## src/rtl/rn_axi_noc_bridge_pkg.sv

```systemverilog
// Shared widths, NoC request payload layout, AW tracker entry type and the
// address-to-node (SAM) map used by the RN AXI-to-NoC bridge.
package rn_pkg;

    localparam int RN_ID_W    = 11;
    localparam int RN_ADDR_W  = 32;
    localparam int RN_DATA_W  = 64;
    localparam int RN_NODE_W  = 2;
    localparam int RN_PLD_W   = 82;
    localparam int RN_LEN_W   = 8;
    localparam int RN_SIZE_W  = 3;
    localparam int RN_BURST_W = 2;
    localparam int RN_RESP_W  = 2;
    localparam int RN_BPLD_W  = 20;

    // AW/AR request payload layout, packed upward from bit 0; bits above are zero.
    localparam int OFS_ID    = 0;
    localparam int OFS_ADDR  = OFS_ID + RN_ID_W;
    localparam int OFS_LEN   = OFS_ADDR + RN_ADDR_W;
    localparam int OFS_SIZE  = OFS_LEN + RN_LEN_W;
    localparam int OFS_BURST = OFS_SIZE + RN_SIZE_W;

    typedef struct packed {
        logic [RN_NODE_W-1:0] tgtid;
        logic [RN_ID_W-1:0]   id;
        logic [RN_LEN_W-1:0]  len;
    } trk_entry_t;

    // Target node is the top NODE_W address bits.
    function automatic logic [RN_NODE_W-1:0] sam_tgtid(input logic [RN_ADDR_W-1:0] addr);
        return addr[RN_ADDR_W-1 -: RN_NODE_W];
    endfunction

endpackage

```

## src/rtl/rn_axi_noc_bridge_aw_tracker.sv

```systemverilog
// In-order FIFO of accepted AW requests; the head entry steers and frames
// the W beats of the oldest outstanding write burst.
module rn_aw_tracker
    import rn_pkg::*;
#(
    parameter int DEPTH = 4
) (
    input  logic       i_clk,
    input  logic       i_rst,
    input  logic       i_push,
    input  trk_entry_t i_push_data,
    input  logic       i_pop,
    output trk_entry_t o_head,
    output logic       o_full,
    output logic       o_empty
);

    localparam int PTR_W = $clog2(DEPTH);

    trk_entry_t       r_mem [DEPTH];
    logic [PTR_W:0]   r_wr_ptr;
    logic [PTR_W:0]   r_rd_ptr;
    logic             w_push_ok;
    logic             w_pop_ok;

    assign w_push_ok = i_push & ~o_full;
    assign w_pop_ok  = i_pop & ~o_empty;

    assign o_empty = (r_wr_ptr == r_rd_ptr);
    assign o_full  = (r_wr_ptr[PTR_W] != r_rd_ptr[PTR_W]) &&
                     (r_wr_ptr[PTR_W-1:0] == r_rd_ptr[PTR_W-1:0]);
    assign o_head  = r_mem[r_rd_ptr[PTR_W-1:0]];

    // Entry storage; contents are don't-care while the slot is not live.
    always_ff @(posedge i_clk) begin
        if (w_push_ok) r_mem[r_wr_ptr[PTR_W-1:0]] <= i_push_data;
    end

    // Wrap-bit pointers distinguish full from empty.
    always_ff @(posedge i_clk or posedge i_rst) begin
        if (i_rst) begin
            r_wr_ptr <= '0;
            r_rd_ptr <= '0;
        end else begin
            if (w_push_ok) r_wr_ptr <= r_wr_ptr + (PTR_W+1)'(1);
            if (w_pop_ok)  r_rd_ptr <= r_rd_ptr + (PTR_W+1)'(1);
        end
    end

endmodule

```

## src/rtl/rn_axi_noc_bridge.sv

```systemverilog
// Request-node bridge: CPU AXI4 master onto the five NoC channels, with an
// AW tracker for W steering/framing, outstanding limits and WLAST checking.
module rn_axi_noc_bridge
    import rn_pkg::*;
#(
    parameter int ID_W      = RN_ID_W,
    parameter int ADDR_W    = RN_ADDR_W,
    parameter int DATA_W    = RN_DATA_W,
    parameter int NODE_W    = RN_NODE_W,
    parameter int PLD_W     = RN_PLD_W,
    parameter int TRK_DEPTH = 4,
    parameter int MAX_WR    = 8,
    parameter int MAX_RD    = 8
) (
    input  logic                i_clk,
    input  logic                i_rst,
    input  logic                i_awvalid,
    output logic                o_awready,
    input  logic [ID_W-1:0]     i_awid,
    input  logic [ADDR_W-1:0]   i_awaddr,
    input  logic [7:0]          i_awlen,
    input  logic [2:0]          i_awsize,
    input  logic [1:0]          i_awburst,
    input  logic                i_wvalid,
    output logic                o_wready,
    input  logic [DATA_W-1:0]   i_wdata,
    input  logic [DATA_W/8-1:0] i_wstrb,
    input  logic                i_wlast,
    output logic                o_bvalid,
    input  logic                i_bready,
    output logic [ID_W-1:0]     o_bid,
    output logic [1:0]          o_bresp,
    input  logic                i_arvalid,
    output logic                o_arready,
    input  logic [ID_W-1:0]     i_arid,
    input  logic [ADDR_W-1:0]   i_araddr,
    input  logic [7:0]          i_arlen,
    input  logic [2:0]          i_arsize,
    input  logic [1:0]          i_arburst,
    output logic                o_rvalid,
    input  logic                i_rready,
    output logic [ID_W-1:0]     o_rid,
    output logic [DATA_W-1:0]   o_rdata,
    output logic [1:0]          o_rresp,
    output logic                o_rlast,
    output logic                o_aw_valid,
    input  logic                i_aw_ready,
    output logic [PLD_W-1:0]    o_aw_payload,
    output logic [NODE_W-1:0]   o_aw_tgtid,
    output logic                o_w_valid,
    input  logic                i_w_ready,
    output logic                o_w_head,
    output logic                o_w_tail,
    output logic [PLD_W-1:0]    o_w_payload,
    output logic [NODE_W-1:0]   o_w_tgtid,
    input  logic                i_b_valid,
    output logic                o_b_ready,
    input  logic [19:0]         i_b_payload,
    output logic                o_ar_valid,
    input  logic                i_ar_ready,
    output logic [PLD_W-1:0]    o_ar_payload,
    output logic [NODE_W-1:0]   o_ar_tgtid,
    input  logic                i_r_valid,
    output logic                o_r_ready,
    input  logic                i_r_tail,
    input  logic [PLD_W-1:0]    i_r_payload,
    output logic                o_err_wlast
);

    localparam int STRB_W   = DATA_W / 8;
    localparam int WID_BITS = PLD_W - DATA_W - STRB_W;
    localparam int WCNT_W   = $clog2(MAX_WR + 1);
    localparam int RCNT_W   = $clog2(MAX_RD + 1);

    function automatic logic [PLD_W-1:0] pack_req(input logic [ID_W-1:0] id,
                                                  input logic [ADDR_W-1:0] addr,
                                                  input logic [7:0] len,
                                                  input logic [2:0] size,
                                                  input logic [1:0] burst);
        logic [PLD_W-1:0] p;
        p = '0;
        p[OFS_ID +: ID_W]      = id;
        p[OFS_ADDR +: ADDR_W]  = addr;
        p[OFS_LEN +: 8]        = len;
        p[OFS_SIZE +: 3]       = size;
        p[OFS_BURST +: 2]      = burst;
        return p;
    endfunction

    logic [7:0]        r_beat_cnt;
    logic [WCNT_W-1:0] r_wr_cnt;
    logic [RCNT_W-1:0] r_rd_cnt;
    logic              r_err_wlast;

    trk_entry_t w_push_entry;
    trk_entry_t w_head_entry;
    logic       w_trk_full;
    logic       w_trk_empty;
    logic       w_aw_ok;
    logic       w_ar_ok;
    logic       w_aw_hs;
    logic       w_w_hs;
    logic       w_b_hs;
    logic       w_ar_hs;
    logic       w_r_last_hs;
    logic       w_tail;
    logic       w_unused;

    // Admission only looks at registered state, so a same-cycle pop or B never opens the gate.
    assign w_aw_ok = ~w_trk_full && (r_wr_cnt < WCNT_W'(MAX_WR));
    assign w_ar_ok = (r_rd_cnt < RCNT_W'(MAX_RD));

    assign o_aw_valid   = i_awvalid & w_aw_ok;
    assign o_awready    = i_aw_ready & w_aw_ok;
    assign o_aw_tgtid   = sam_tgtid(i_awaddr);
    assign o_aw_payload = pack_req(i_awid, i_awaddr, i_awlen, i_awsize, i_awburst);
    assign w_aw_hs      = i_awvalid & i_aw_ready & w_aw_ok;

    assign w_push_entry = '{tgtid: sam_tgtid(i_awaddr), id: i_awid, len: i_awlen};

    rn_aw_tracker #(
        .DEPTH (TRK_DEPTH)
    ) u_aw_tracker (
        .i_clk       (i_clk),
        .i_rst       (i_rst),
        .i_push      (w_aw_hs),
        .i_push_data (w_push_entry),
        .i_pop       (w_w_hs & w_tail),
        .o_head      (w_head_entry),
        .o_full      (w_trk_full),
        .o_empty     (w_trk_empty)
    );

    // W framing comes from the tracked AWLEN, never from WLAST.
    assign w_tail      = (r_beat_cnt == w_head_entry.len);
    assign o_w_valid   = i_wvalid & ~w_trk_empty;
    assign o_wready    = i_w_ready & ~w_trk_empty;
    assign o_w_head    = (r_beat_cnt == 8'd0);
    assign o_w_tail    = w_tail;
    assign o_w_tgtid   = w_head_entry.tgtid;
    assign o_w_payload = {i_wstrb, i_wdata, w_head_entry.id[WID_BITS-1:0]};
    assign w_w_hs      = i_wvalid & i_w_ready & ~w_trk_empty;

    assign o_ar_valid   = i_arvalid & w_ar_ok;
    assign o_arready    = i_ar_ready & w_ar_ok;
    assign o_ar_tgtid   = sam_tgtid(i_araddr);
    assign o_ar_payload = pack_req(i_arid, i_araddr, i_arlen, i_arsize, i_arburst);
    assign w_ar_hs      = i_arvalid & i_ar_ready & w_ar_ok;

    assign o_bvalid  = i_b_valid;
    assign o_b_ready = i_bready;
    assign o_bid     = i_b_payload[ID_W-1:0];
    assign o_bresp   = i_b_payload[ID_W +: 2];
    assign w_b_hs    = i_b_valid & i_bready;

    assign o_rvalid    = i_r_valid;
    assign o_r_ready   = i_rready;
    assign o_rlast     = i_r_tail;
    assign o_rid       = i_r_payload[ID_W-1:0];
    assign o_rdata     = i_r_payload[ID_W +: DATA_W];
    assign o_rresp     = i_r_payload[ID_W+DATA_W +: 2];
    assign w_r_last_hs = i_r_valid & i_rready & i_r_tail;

    assign o_err_wlast = r_err_wlast;

    assign w_unused = ^{i_b_payload[19:ID_W+2], i_r_payload[PLD_W-1:ID_W+DATA_W+2],
                        w_head_entry.id[ID_W-1:WID_BITS]};

    // Beat position within the head burst and sticky WLAST disagreement flag.
    always_ff @(posedge i_clk or posedge i_rst) begin
        if (i_rst) begin
            r_beat_cnt  <= 8'd0;
            r_err_wlast <= 1'b0;
        end else if (w_w_hs) begin
            r_beat_cnt <= w_tail ? 8'd0 : r_beat_cnt + 8'd1;
            if (i_wlast != w_tail) r_err_wlast <= 1'b1;
        end
    end

    // Outstanding write/read counters; an unmatched decrement at zero saturates.
    always_ff @(posedge i_clk or posedge i_rst) begin
        if (i_rst) begin
            r_wr_cnt <= '0;
            r_rd_cnt <= '0;
        end else begin
            if (w_aw_hs && !w_b_hs)
                r_wr_cnt <= r_wr_cnt + WCNT_W'(1);
            else if (!w_aw_hs && w_b_hs && r_wr_cnt != '0)
                r_wr_cnt <= r_wr_cnt - WCNT_W'(1);
            if (w_ar_hs && !w_r_last_hs)
                r_rd_cnt <= r_rd_cnt + RCNT_W'(1);
            else if (!w_ar_hs && w_r_last_hs && r_rd_cnt != '0)
                r_rd_cnt <= r_rd_cnt - RCNT_W'(1);
        end
    end

    a_wr_underflow: assert property (@(posedge i_clk) disable iff (i_rst)
        !(w_b_hs && !w_aw_hs && r_wr_cnt == '0));
    a_rd_underflow: assert property (@(posedge i_clk) disable iff (i_rst)
        !(w_r_last_hs && !w_ar_hs && r_rd_cnt == '0));

endmodule
```

## config.mk

```make
export PLATFORM = asap7
export DESIGN_NAME = rn_axi_noc_bridge
export DESIGN_NICKNAME = d
export VERILOG_FILES = /design/src/rtl/rn_axi_noc_bridge_pkg.sv /design/src/rtl/rn_axi_noc_bridge_aw_tracker.sv /design/src/rtl/rn_axi_noc_bridge.sv
export SDC_FILE = /design/constraint.sdc
export NUM_CORES = 1
export LEC_CHECK = 0
export ABC_AREA = 0
export BUFFER_PORTS_ARGS = -buffer_cell BUFx2_ASAP7_75t_R
export CAP_MARGIN = 25
export CORE_AREA = 1 1 21.7 21.9
export CORNER = BC
export DETAILED_ROUTE_END_ITERATION = 8
export DIE_AREA = 0 0 22.7 22.9
export PLACE_DENSITY = 0.59
export SETUP_SLACK_MARGIN = 30.0
export SYNTH_ARGS = -nofsm -noshare
export SYNTH_HDL_FRONTEND = slang
export SYNTH_SLANG_ARGS = --single-unit
```

## constraint.sdc

```tcl
# times in ps, capacitances in fF
create_clock -name i_clk -period 260 [get_ports i_clk]
set_input_delay 65 -clock i_clk [delete_from_list [all_inputs] [get_ports i_clk]]
set_output_delay 65 -clock i_clk [all_outputs]
set_load 10 [all_outputs]
```

# After elaboration in Yosys (flattened, before gate mapping)

Memories as Yosys holds them, arrays and structs flattened.
Index checks and enable logic that the tools add are counted.

Output and inout port bits: 356
Flip-flop bits (word level): 23
Input port bits: 300
Memories kept: 1
RAM bits: 84
Word-level logic and storage cells: 66

Reductions and logical operators: 18
Bitwise operators: 20
Magnitude comparators: 2
Add/sub/neg operators: 7
Multiplexer cells: 7
Equality and inequality tests: 5

Memory list:

| memory             | words | width | rd ports | clocked after Yosys merged registers in | write ports | line                               | RTL |
|---|---|---|---|---|---|---|---|
| u_aw_tracker.r_mem | 4     | 21    | 1        | 0                                       | 1           | rn_axi_noc_bridge_aw_tracker.sv:20 | `trk_entry_t r_mem [DEPTH];` |

Operators by type and width:

| cell                | count |
|---|---|
| $and 1x1->1         | 18 |
| $mux 4              | 4 |
| $add 4x1->4 const B | 2 |
| $add 8x1->8 const B | 1 |
| $eq 8x8->1          | 1 |
| $logic_and 1x1->1   | 8 |
| $logic_not 8->1     | 1 |
| $lt 4x4->1 const B  | 2 |
| $mux 8              | 1 |
| $reduce_bool 4->1   | 2 |
| $sub 4x1->4 const B | 2 |
| $add 3x1->3 const B | 2 |
| $logic_not 1->1     | 4 |
| $reduce_bool 2->1   | 2 |
| $eq 3x3->1          | 1 |
| $eq 2x2->1          | 1 |
| $mux 1              | 2 |
| $ne 1x1->1          | 2 |
| $not 1->1           | 2 |
| $reduce_and 2->1    | 1 |

# Longest topological paths before layout

Gate-level depths: netlist of the first run.

Word-level depth: 10
Depth in mapped cells: 11

# Cells and area by module

From an unflattened synthesis of the first run, not the netlist that was laid out.

Cell total of the unflattened synthesis: 983
Area, all modules: 107.688 um^2

By module, submodules not included:

| module            | area an instance (um^2) | instances | sequential area each (um^2) | cells an instance |
|---|---|---|---|---|
| rn_aw_tracker     | 63.496                  | 1         | 26.769                      | 504 |
| rn_axi_noc_bridge | 44.192                  | 1         | 6.444                       | 479 |

# Worst setup path before layout of the first run

Ideal clock, no wire load.

Path kind: flip-flop to output port
Start: register u_aw_tracker.r_rd_ptr[0]
End: output port o_w_tail
Setup slack: -29.9 ps
Arrival: 224.9 ps
Data required time: 195.0 ps
Stages on the path, launching flop included: 7
Cell sequence: DFFASRHQNx1 > BUFx2 > OA211x2 > OA21x2 > AO211x2 > OR5x1 > INVx1

Cells in the longest elaborated chain, start to end: 2

RTL lines:

| element                  | line                               | RTL |
|---|---|---|
| start: declaration       | rn_axi_noc_bridge_aw_tracker.sv:22 | `logic [PTR_W:0] r_rd_ptr;` |
| start signal: assignment | rn_axi_noc_bridge_aw_tracker.sv:46 | `if (w_pop_ok) r_rd_ptr <= r_rd_ptr + (PTR_W+1)'(1);` |
| $mem_v2 4x21             | --                                 |  |
| $eq 8x8->1               | rn_axi_noc_bridge.sv:135           | `assign w_tail = (r_beat_cnt == w_head_entry.len);` |
| end: declaration         | rn_axi_noc_bridge.sv:53            | `output logic o_w_tail,` |

No other way between the ends.

# Worst setup path after layout of the first run

Start: register u_aw_tracker.r_rd_ptr[1]
End: output port o_w_tail

Same word-level chain as after synthesis.

==> results of run 1 <==
## layer usage
metal,routed length [um],GRT usage
M2,714,0.0864
M3,753,0.0671
M4,387,0.0403
M5,356,0.0451
M6,114,0.0270
M7,0,0.000214
## worst max-delay path, stage by stage (launching register included)
cell and delay (ps):
DFFASRHQNx1_ASAP7_75t_R 45, BUFx3_ASAP7_75t_R 21, BUFx12f_ASAP7_75t_R 18, NAND2x1_ASAP7_75t_R 9
OA21x2_ASAP7_75t_R 17, AO21x1_ASAP7_75t_R 15, XNOR2x2_ASAP7_75t_R 25, OR5x1_ASAP7_75t_R 42
INVx3_ASAP7_75t_R 8, BUFx6f_ASAP7_75t_R 16
## state kept, by name, indices dropped and copies added, names as in the netlist
signal and count:
u_aw_tracker.r_wr_ptr 3, u_aw_tracker.r_rd_ptr 3, o_err_wlast 1, r_rd_cnt 4, r_wr_cnt 4, u_aw_tracker.r_mem 80, r_beat_cnt 8
## logic make-up (layout without fill, tap and decap cells)
kind of cell             after synthesis  after routing  share of synthesized area
other                                  2             75                   0.000895
flip-flops                           103            103                      0.328
AND/OR/NAND/NOR                      183            183                      0.169
adder cells (fa/ha/maj)                2              2                    0.00418
AO/OA/AOI/OAI                        159            159                      0.161
buffers and inverters                428            211                      0.306
XOR/XNOR                              19             19                     0.0315
## timing repair
item	in CTS	in global routing
pin swaps	5	21
gates cloned	0	6
setup buffers	1	9
gates resized for setup	26	80
setup endpoints to repair	116	118
## Yosys cell counts, types with 3 or more instances
cell,instances
OR3x1_ASAP7_75t_R,11
INVx1_ASAP7_75t_R,57
NOR3x1_ASAP7_75t_R,3
DFFASRHQNx1_ASAP7_75t_R,23
NAND2x1_ASAP7_75t_R,48
DFFHQNx1_ASAP7_75t_R,80
OR4x1_ASAP7_75t_R,3
AO211x2_ASAP7_75t_R,3
OA211x2_ASAP7_75t_R,26
OA21x2_ASAP7_75t_R,24
XOR2x2_ASAP7_75t_R,11
AND3x1_ASAP7_75t_R,14
AO21x1_ASAP7_75t_R,97
AND4x1_ASAP7_75t_R,11
AND2x2_ASAP7_75t_R,11
BUFx6f_ASAP7_75t_R,3
OAI21x1_ASAP7_75t_R,7
NOR2x1_ASAP7_75t_R,77
XNOR2x2_ASAP7_75t_R,6
BUFx3_ASAP7_75t_R,6
BUFx2_ASAP7_75t_R,360
## power by group through the flow
stage	logic (mW)	registers (mW)	clock network, mW
after CTS	1.60	1.38	0.409
after global routing	1.78	1.40	0.423
after floorplan	1.73	1.39	0
after detailed placement	1.57	1.40	0
after global placement	1.56	1.40	0
final	1.71	1.38	0.401
## worst max path at each step
stage / slack, ps / end
after global placement: -26 / o_w_tail
after CTS: -73 / o_w_tail
final: -75 / o_w_tail
after floorplan: -13 / o_w_tail
after detailed placement: -25 / o_w_tail
after global routing: -84 / o_w_tail
## stage by stage
| stage | setup slack [ps] | instance area [um^2] |
|---|---|---|
| after CTS | -73.2 | 92.2 |
| final | -74.6 | 96.6 |
| after global routing | -84.1 | 96.6 |
| after floorplan | -13.0 | 102 |
| after detailed placement | -24.5 | 89.0 |
| after global placement | -25.6 | 89.0 |
## area by class of cell
| type | instances | area [um^2] |
|---|---|---|
| Clock buffer | 14 | 2.01 |
| Fill cell | 1815 | 332 |
| Clock inverter | 1 | 0.0729 |
| Sequential cell | 103 | 32.0 |
| Tap cell | 154 | 4.49 |
| Multi-Input combinational cell | 363 | 37.0 |
| Timing Repair Buffer | 138 | 15.1 |
| Tie cell | 75 | 3.28 |
| Inverter | 58 | 2.62 |
==> report_table.html, run 1 <==
<table>
<tr><th>Metric</th><th>Value</th></tr>
<tr><th colspan="2">Synthesis</th></tr>
<tr><td>Sequential fraction of the synthesis area</td><td>0.328</td></tr>
<tr><td>Area of the mapped netlist</td><td>97.8 um^2</td></tr>
<tr><td>Most area-consuming cells after synthesis</td><td>BUFx2_ASAP7_75t_R, DFFHQNx1_ASAP7_75t_R, DFFASRHQNx1_ASAP7_75t_R</td></tr>
<tr><td>Syn_area_per_cell</td><td>0.109 um^2</td></tr>
<tr><td>Most instantiated flip-flop cell in the synthesis netlist</td><td>DFFHQNx1_ASAP7_75t_R</td></tr>
<tr><td>Yosys warning count</td><td>1</td></tr>
<tr><td>Synthesized flop and latch total</td><td>103</td></tr>
<tr><td>Cell type with the largest total area after synthesis</td><td>BUFx2_ASAP7_75t_R</td></tr>
<tr><td>Asr flop ratio synth</td><td>0.223</td></tr>
<tr><td>Synthesized instance count</td><td>896</td></tr>
<tr><td>Fraction of post-synthesis cell area in the top cell type by area</td><td>0.268</td></tr>
<tr><td>Number of distinct standard cells referenced by the synthesized netlist</td><td>32</td></tr>
<tr><th colspan="2">Flow run</th></tr>
<tr><td>Max-cap violations</td><td>0</td></tr>
<tr><th colspan="2">Cells and area</th></tr>
<tr><td>Final Util</td><td>0.225</td></tr>
<tr><td>Most frequent standard cell in the layout excluding fill and tap cells</td><td>AO21x1_ASAP7_75t_R</td></tr>
<tr><td>Synth-to-layout area growth</td><td>-1.16%</td></tr>
<tr><td>Fraction of layout instances using a drive strength above 1</td><td>0.346</td></tr>
<tr><td>Antenna diode instance count</td><td>0</td></tr>
<tr><td>Commonest cells after routing, fill and taps aside</td><td>AO21x1_ASAP7_75t_R, DFFHQNx1_ASAP7_75t_R, NOR2x1_ASAP7_75t_R, BUFx2_ASAP7_75t_R, INVx1_ASAP7_75t_R</td></tr>
<tr><td>Finished Layout Cells</td><td>906</td></tr>
<tr><td>Net count, final</td><td>1050</td></tr>
<tr><th colspan="2">Routing</th></tr>
<tr><td>Per-cell via count in the routed design</td><td>6.51</td></tr>
<tr><td>Initial detailed-routing violation count</td><td>120</td></tr>
<tr><td>First-pass detailed-route iteration total</td><td>3</td></tr>
<tr><td>Count of antenna-violating nets left after detailed routing</td><td>0</td></tr>
<tr><td>Total length of routed wires</td><td>2330 um</td></tr>
<tr><td>Remaining DRCs</td><td>0</td></tr>
<tr><td>Total number of vias</td><td>5901</td></tr>
<tr><td>Avg WL per Cell</td><td>2.57 um</td></tr>
<tr><th colspan="2">Power</th></tr>
<tr><td>Power share of the clock group</td><td>0.115</td></tr>
<tr><td>Leakage</td><td>62.7 nW</td></tr>
<tr><td>Switching power summed over all nets</td><td>1.27 mW</td></tr>
<tr><td>Combinational Power Share</td><td>0.491</td></tr>
<tr><td>Reg power frac</td><td>0.395</td></tr>
<tr><td>Final Power</td><td>3.49 mW</td></tr>
<tr><td>Internal power contribution</td><td>2.22 mW</td></tr>
<tr><td>Maximum vdd drop</td><td>8140 uV</td></tr>
<tr><td>Power per Cell Area</td><td>36100 nW/um^2</td></tr>
<tr><td>Proportion of total power due to net switching</td><td>0.363</td></tr>
<tr><th colspan="2">Place</th></tr>
<tr><td>Placed Instances</td><td>875</td></tr>
<tr><td>DPL Wire Length</td><td>1760 um</td></tr>
<tr><td>Port Buf Inserts</td><td>81</td></tr>
<tr><td>GPL Wtd Cong</td><td>0.524</td></tr>
<tr><th colspan="2">Floorplanning</th></tr>
<tr><td>Core Box Area</td><td>429 um^2</td></tr>
<tr><td>Floorplan row count</td><td>77</td></tr>
<tr><td>I/O pin count</td><td>656</td></tr>
<tr><td>Chip width</td><td>22.7 um</td></tr>
<tr><td>Starting Density</td><td>0.228</td></tr>
<tr><td>Area enclosed by the die boundary</td><td>520 um^2</td></tr>
<tr><td>Die height</td><td>22.9 um</td></tr>
<tr><th colspan="2">Run status</th></tr>
<tr><td>Violations in the final reports</td><td>setup timing</td></tr>
<tr><td>Run status</td><td>finished with violations</td></tr>
<tr><th colspan="2">Timing</th></tr>
<tr><td>Pins Over Slew Limit</td><td>0</td></tr>
<tr><td>Total negative setup slack</td><td>-1589 ps</td></tr>
<tr><td>Final worst path period share</td><td>1.29</td></tr>
<tr><td>Setup-failing EPs final</td><td>108</td></tr>
<tr><td>Max Fclk</td><td>2990 MHz</td></tr>
<tr><td>Post-route clock skew</td><td>3.67 ps</td></tr>
<tr><td>Relative slew slack</td><td>0.562</td></tr>
<tr><td>RSZ-0062 raised after global routing</td><td>yes</td></tr>
<tr><td>Final min period</td><td>335 ps</td></tr>
<tr><td>Slew at the pin closest to its max-slew limit</td><td>140 ps</td></tr>
<tr><td>Final worst slack</td><td>-74.6 ps</td></tr>
<tr><td>Tightest hold margin</td><td>30.8 ps</td></tr>
<tr><td>Final hold vios</td><td>0</td></tr>
<tr><th colspan="2">Critical path</th></tr>
<tr><td>Data required time at the worst endpoint</td><td>195 ps</td></tr>
<tr><td>FF-to-FF Start</td><td>u_aw_tracker.r_rd_ptr[1]$_DFFE_PP0P_</td></tr>
<tr><td>Start point of the critical path</td><td>u_aw_tracker.r_rd_ptr[1]$_DFFE_PP0P_</td></tr>
<tr><td>Type of element launching the critical path</td><td>flop</td></tr>
<tr><td>Worst flop-to-flop path endpoint</td><td>r_wr_cnt[2]$_DFFE_PP0P_</td></tr>
<tr><td>Data arrival, critical path</td><td>270 ps</td></tr>
<tr><td>Critical path type</td><td>flop to output port</td></tr>
<tr><td>Worst-case register-to-register setup slack</td><td>-24 ps</td></tr>
<tr><td>Worst Setup End Kind</td><td>output port</td></tr>
<tr><td>Largest fanout on the critical path</td><td>17</td></tr>
<tr><td>Number of cell instances on the worst register-to-register path</td><td>14</td></tr>
<tr><th colspan="2">Clock tree</th></tr>
<tr><td>Clock latency on the worst-skew pair</td><td>51 ps</td></tr>
<tr><td>Buffer cell driving the clock tree root</td><td>BUFx4_ASAP7_75t_R</td></tr>
<tr><td>Clock transition time at the flip-flop clock pins of the worst setup and hold paths</td><td>23 ps</td></tr>
<tr><td>Number of levels in the clock H-tree</td><td>3</td></tr>
<tr><td>Count of clock tree sinks</td><td>103</td></tr>
<tr><td>Clock tree from TritonCTS</td><td>built</td></tr>
<tr><td>Hold-fix buffers, CTS</td><td>0</td></tr>
<tr><td>Clock Tree Buf Depth</td><td>2</td></tr>
<tr><td>CTS Buf Count</td><td>9</td></tr>
<tr><th colspan="2">Global route</th></tr>
<tr><td>First-pass GRT wire length</td><td>3120 um</td></tr>
<tr><td>Number of global-route vias before repair</td><td>5222</td></tr>
<tr><td>Global-route usage over all layers</td><td>0.0497</td></tr>
<tr><td>Maximum number of pins on one net before global-route repair</td><td>49</td></tr>
<tr><td>Remaining global-route overflow</td><td>0</td></tr>
<tr><th colspan="2">Worst hold path</th></tr>
<tr><td>Startpoint of the lowest-slack hold path</td><td>i_awid[7]</td></tr>
<tr><td>Hold Path Sink</td><td>u_aw_tracker.r_mem[0][15]$_DFFE_PP_</td></tr>
<tr><td>WHS Path Cells</td><td>2</td></tr>
<tr><td>Hold/Removal Path Class</td><td>input port to flop</td></tr>
</table>
No activity file was read; power rests on OpenSTA's default activity.
==> run 2: changes to the inputs <==
- CORE_AREA: 1 1 21.7 21.9 -> 1 1 21.6 21.8
- DIE_AREA: 0 0 22.7 22.9 -> 0 0 22.6 22.8
- PLACE_DENSITY: 0.59 -> 0.62
- SYNTH_HIERARCHICAL: not set -> 1
- SYNTH_MINIMUM_KEEP_SIZE: not set -> 0
==> run 2 against run 1 <==
  * Flip-flop and latch count did not move
  * The flow still finishes with violations (setup timing)
  * Routed wire length rose by 2.4%
  * Count of clock-buffer cells in the layout fell by 1
==> report_table.html, run 2 <==
<table>
<tr><th>Metric</th><th>Value</th></tr>
<tr><th colspan="2">Routing</th></tr>
<tr><td>First-pass detailed-route iteration total</td><td>3</td></tr>
<tr><td>Avg WL per Cell</td><td>2.51 um</td></tr>
<tr><td>Per-cell via count in the routed design</td><td>6.79</td></tr>
<tr><td>Wire length on M3</td><td>842 um</td></tr>
<tr><td>Remaining DRCs</td><td>0</td></tr>
<tr><td>M4 wire length</td><td>354 um</td></tr>
<tr><td>Count of antenna-violating nets left after detailed routing</td><td>0</td></tr>
<tr><td>Total number of vias</td><td>6446</td></tr>
<tr><td>DRT M2 WL</td><td>768 um</td></tr>
<tr><td>Initial detailed-routing violation count</td><td>107</td></tr>
<tr><td>Total length of routed wires</td><td>2380 um</td></tr>
<tr><th colspan="2">Worst hold path</th></tr>
<tr><td>Hold/Removal Path Class</td><td>input port to asynchronous set/reset pin</td></tr>
<tr><th colspan="2">Global route</th></tr>
<tr><td>Remaining global-route overflow</td><td>0</td></tr>
<tr><td>Number of global-route vias before repair</td><td>5866</td></tr>
<tr><td>Global-route usage over all layers</td><td>0.0532</td></tr>
<tr><td>Maximum number of pins on one net before global-route repair</td><td>41</td></tr>
<tr><td>First-pass GRT wire length</td><td>3360 um</td></tr>
<tr><th colspan="2">Power</th></tr>
<tr><td>Combinational Power Share</td><td>0.532</td></tr>
<tr><td>Proportion of total power due to net switching</td><td>0.400</td></tr>
<tr><td>Leakage</td><td>60.6 nW</td></tr>
<tr><td>Switching power summed over all nets</td><td>1.36 mW</td></tr>
<tr><td>Maximum vdd drop</td><td>7250 uV</td></tr>
<tr><td>Internal power contribution</td><td>2.04 mW</td></tr>
<tr><td>Power per Cell Area</td><td>34900 nW/um^2</td></tr>
<tr><td>Power share of the clock group</td><td>0.103</td></tr>
<tr><td>Reg power frac</td><td>0.365</td></tr>
<tr><th colspan="2">Critical path</th></tr>
<tr><td>Data arrival, critical path</td><td>272 ps</td></tr>
<tr><td>Number of cell instances on the worst register-to-register path</td><td>12</td></tr>
<tr><td>FF-to-FF Start</td><td>u_aw_tracker/r_rd_ptr[1]$_DFFE_PP0P_</td></tr>
<tr><td>Worst-case register-to-register setup slack</td><td>-39 ps</td></tr>
<tr><td>Type of element launching the critical path</td><td>flop</td></tr>
<tr><td>Worst flop-to-flop path endpoint</td><td>u_aw_tracker/r_rd_ptr[2]$_DFFE_PP0P_</td></tr>
<tr><td>Largest fanout on the critical path</td><td>40</td></tr>
<tr><td>Data required time at the worst endpoint</td><td>195 ps</td></tr>
<tr><td>Worst Setup End Kind</td><td>output port</td></tr>
<tr><td>Critical path type</td><td>flop to output port</td></tr>
<tr><th colspan="2">Timing</th></tr>
<tr><td>Final min period</td><td>337 ps</td></tr>
<tr><td>Post-route clock skew</td><td>5.40 ps</td></tr>
<tr><td>Slew at the pin closest to its max-slew limit</td><td>108 ps</td></tr>
<tr><td>Final worst path period share</td><td>1.29</td></tr>
<tr><td>Pins Over Slew Limit</td><td>0</td></tr>
<tr><td>RSZ-0062 raised after global routing</td><td>yes</td></tr>
<tr><td>Final worst slack</td><td>-76.7 ps</td></tr>
<tr><td>Final hold vios</td><td>0</td></tr>
<tr><td>Max Fclk</td><td>2970 MHz</td></tr>
<tr><td>Setup-failing EPs final</td><td>109</td></tr>
<tr><td>Relative slew slack</td><td>0.661</td></tr>
<tr><th colspan="2">Cells and area</th></tr>
<tr><td>Max FFs per register</td><td>80</td></tr>
<tr><td>Final Util</td><td>0.231</td></tr>
<tr><td>Fraction of layout instances using a drive strength above 1</td><td>0.397</td></tr>
<tr><td>Cell area after layout</td><td>97.5 um^2</td></tr>
<tr><td>Multi-input gate area</td><td>40.9 um^2</td></tr>
<tr><td>Commonest cells after routing, fill and taps aside</td><td>DFFHQNx1_ASAP7_75t_R, INVx1_ASAP7_75t_R, BUFx2_ASAP7_75t_R, AND3x1_ASAP7_75t_R, NAND2x1_ASAP7_75t_R</td></tr>
<tr><td>Antenna diode instance count</td><td>0</td></tr>
<tr><td>FF/Latch Area</td><td>32.0 um^2</td></tr>
<tr><td>Finished Layout Cells</td><td>950</td></tr>
<tr><td>Net count, final</td><td>1093</td></tr>
<tr><td>Number of fill cells in the layout</td><td>1824</td></tr>
<tr><td>Synth-to-layout area growth</td><td>-7.28%</td></tr>
<tr><td>Most frequent standard cell in the layout excluding fill and tap cells</td><td>DFFHQNx1_ASAP7_75t_R</td></tr>
<tr><th colspan="2">Floorplanning</th></tr>
<tr><td>Core Box Area</td><td>422 um^2</td></tr>
<tr><td>Starting Density</td><td>0.249</td></tr>
<tr><td>Die height</td><td>22.8 um</td></tr>
<tr><td>Area enclosed by the die boundary</td><td>515 um^2</td></tr>
<tr><td>I/O pin count</td><td>656</td></tr>
<tr><td>Chip width</td><td>22.6 um</td></tr>
<tr><td>Floorplan row count</td><td>76</td></tr>
<tr><th colspan="2">Synthesis</th></tr>
<tr><td>Syn_area_per_cell</td><td>0.109 um^2</td></tr>
<tr><td>Synthesized instance count</td><td>963</td></tr>
<tr><td>Area of the mapped netlist</td><td>105 um^2</td></tr>
<tr><td>Yosys warning count</td><td>33</td></tr>
<tr><th colspan="2">Place</th></tr>
<tr><td>Pre-CTS setup slack</td><td>-29.0 ps</td></tr>
<tr><td>GPL Wtd Cong</td><td>0.523</td></tr>
<tr><td>Port Buf Inserts</td><td>81</td></tr>
<tr><td>DPL Wire Length</td><td>1770 um</td></tr>
<tr><td>Placed Instances</td><td>928</td></tr>
<tr><td>Area of placed instances</td><td>94.5 um^2</td></tr>
<tr><th colspan="2">Clock tree</th></tr>
<tr><td>CTS Buf Count</td><td>9</td></tr>
<tr><td>Number of levels in the clock H-tree</td><td>3</td></tr>
<tr><td>Hold-fix buffers, CTS</td><td>0</td></tr>
<tr><td>Clock Tree Buf Depth</td><td>2</td></tr>
<tr><td>Clock tree from TritonCTS</td><td>built</td></tr>
<tr><td>Count of clock tree sinks</td><td>103</td></tr>
<tr><td>Buffer cell driving the clock tree root</td><td>BUFx4_ASAP7_75t_R</td></tr>
<tr><td>Clock latency on the worst-skew pair</td><td>53 ps</td></tr>
<tr><td>Clock transition time at the flip-flop clock pins of the worst setup and hold paths</td><td>22 ps</td></tr>
<tr><th colspan="2">Run status</th></tr>
<tr><td>Run status</td><td>finished with violations</td></tr>
<tr><td>Violations in the final reports</td><td>setup timing</td></tr>
<tr><th colspan="2">Flow run</th></tr>
<tr><td>Max-cap violations</td><td>0</td></tr>
</table>
run 2: how the worst max path moves through the flow:
stage	cells after the start	slack, ps	endpoint	start
6_report	6	-77	o_w_payload[4]	u_aw_tracker/r_rd_ptr[1]$_DFFE_PP0P_
5_1_grt	9	-82	o_w_tail	u_aw_tracker/r_rd_ptr[1]$_DFFE_PP0P_
4_1_cts	9	-72	o_w_tail	u_aw_tracker/r_rd_ptr[1]$_DFFE_PP0P_
3_5_place_dp	11	-29	u_aw_tracker/r_rd_ptr[2]$_DFFE_PP0P_	u_aw_tracker/r_rd_ptr[1]$_DFFE_PP0P_
3_3_place_gp	11	-28	u_aw_tracker/r_rd_ptr[2]$_DFFE_PP0P_	u_aw_tracker/r_rd_ptr[1]$_DFFE_PP0P_
2_1_floorplan	12	-30	u_aw_tracker/r_rd_ptr[2]$_DFFE_PP0P_	u_aw_tracker/r_rd_ptr[1]$_DFFE_PP0P_
run 2: layer usage:
metal  track usage  share of wire
M4          0.0365           0.15
M5          0.0371           0.13
M3          0.0813           0.35
M7               0        0.00042
M6          0.0294          0.048
M2          0.0964           0.32
run 2: power by group through the flow:
stage	sequential [mW]	combinational [mW]	clock, mW
after floorplan	1.23	1.98	0
after global placement	1.27	1.75	0
after detailed placement	1.27	1.76	0
after CTS	1.24	1.82	0.359
after global routing	1.26	1.88	0.375
final	1.24	1.81	0.350
run 2: cell type report:
cell class                      instances  share of cell area
Timing Repair Buffer                  128               0.117
Tap cell                              152              0.0455
Inverter                               83              0.0383
Clock buffer                           13              0.0145
Tie cell                               75              0.0336
Clock inverter                          3             0.00314
Sequential cell                       103               0.329
Multi-Input combinational cell        393               0.420
run 2: repair_timing:
item                                    4_1_cts  5_1_grt
setup buffers                                 4        0
endpoints found under the hold margin         0        0
resized for setup                            25        6
endpoints found under the setup margin      116      119
pin swaps                                     3        1
cloned                                        2        0
run 2: worst max-delay path, cell delays in order (launching register included):
cell and delay (ps):
DFFASRHQNx1_ASAP7_75t_R 45, BUFx10_ASAP7_75t_R 25, BUFx4_ASAP7_75t_R 39, NAND2x1_ASAP7_75t_R 23, OA21x2_ASAP7_75t_R 19, AO21x1_ASAP7_75t_R 15
BUFx2_ASAP7_75t_R 26
run 2: stage by stage:
stage	power, mW	hold slack, ps	TNS, ps
CTS	3.42	20.5	-1888
global placement	3.03	40.6	-1122
detailed placement	3.04	41.2	-1229
floorplan	3.21	38.9	-69.4
global route	3.52	20.6	-2880
finish	3.40	22.8	-2051
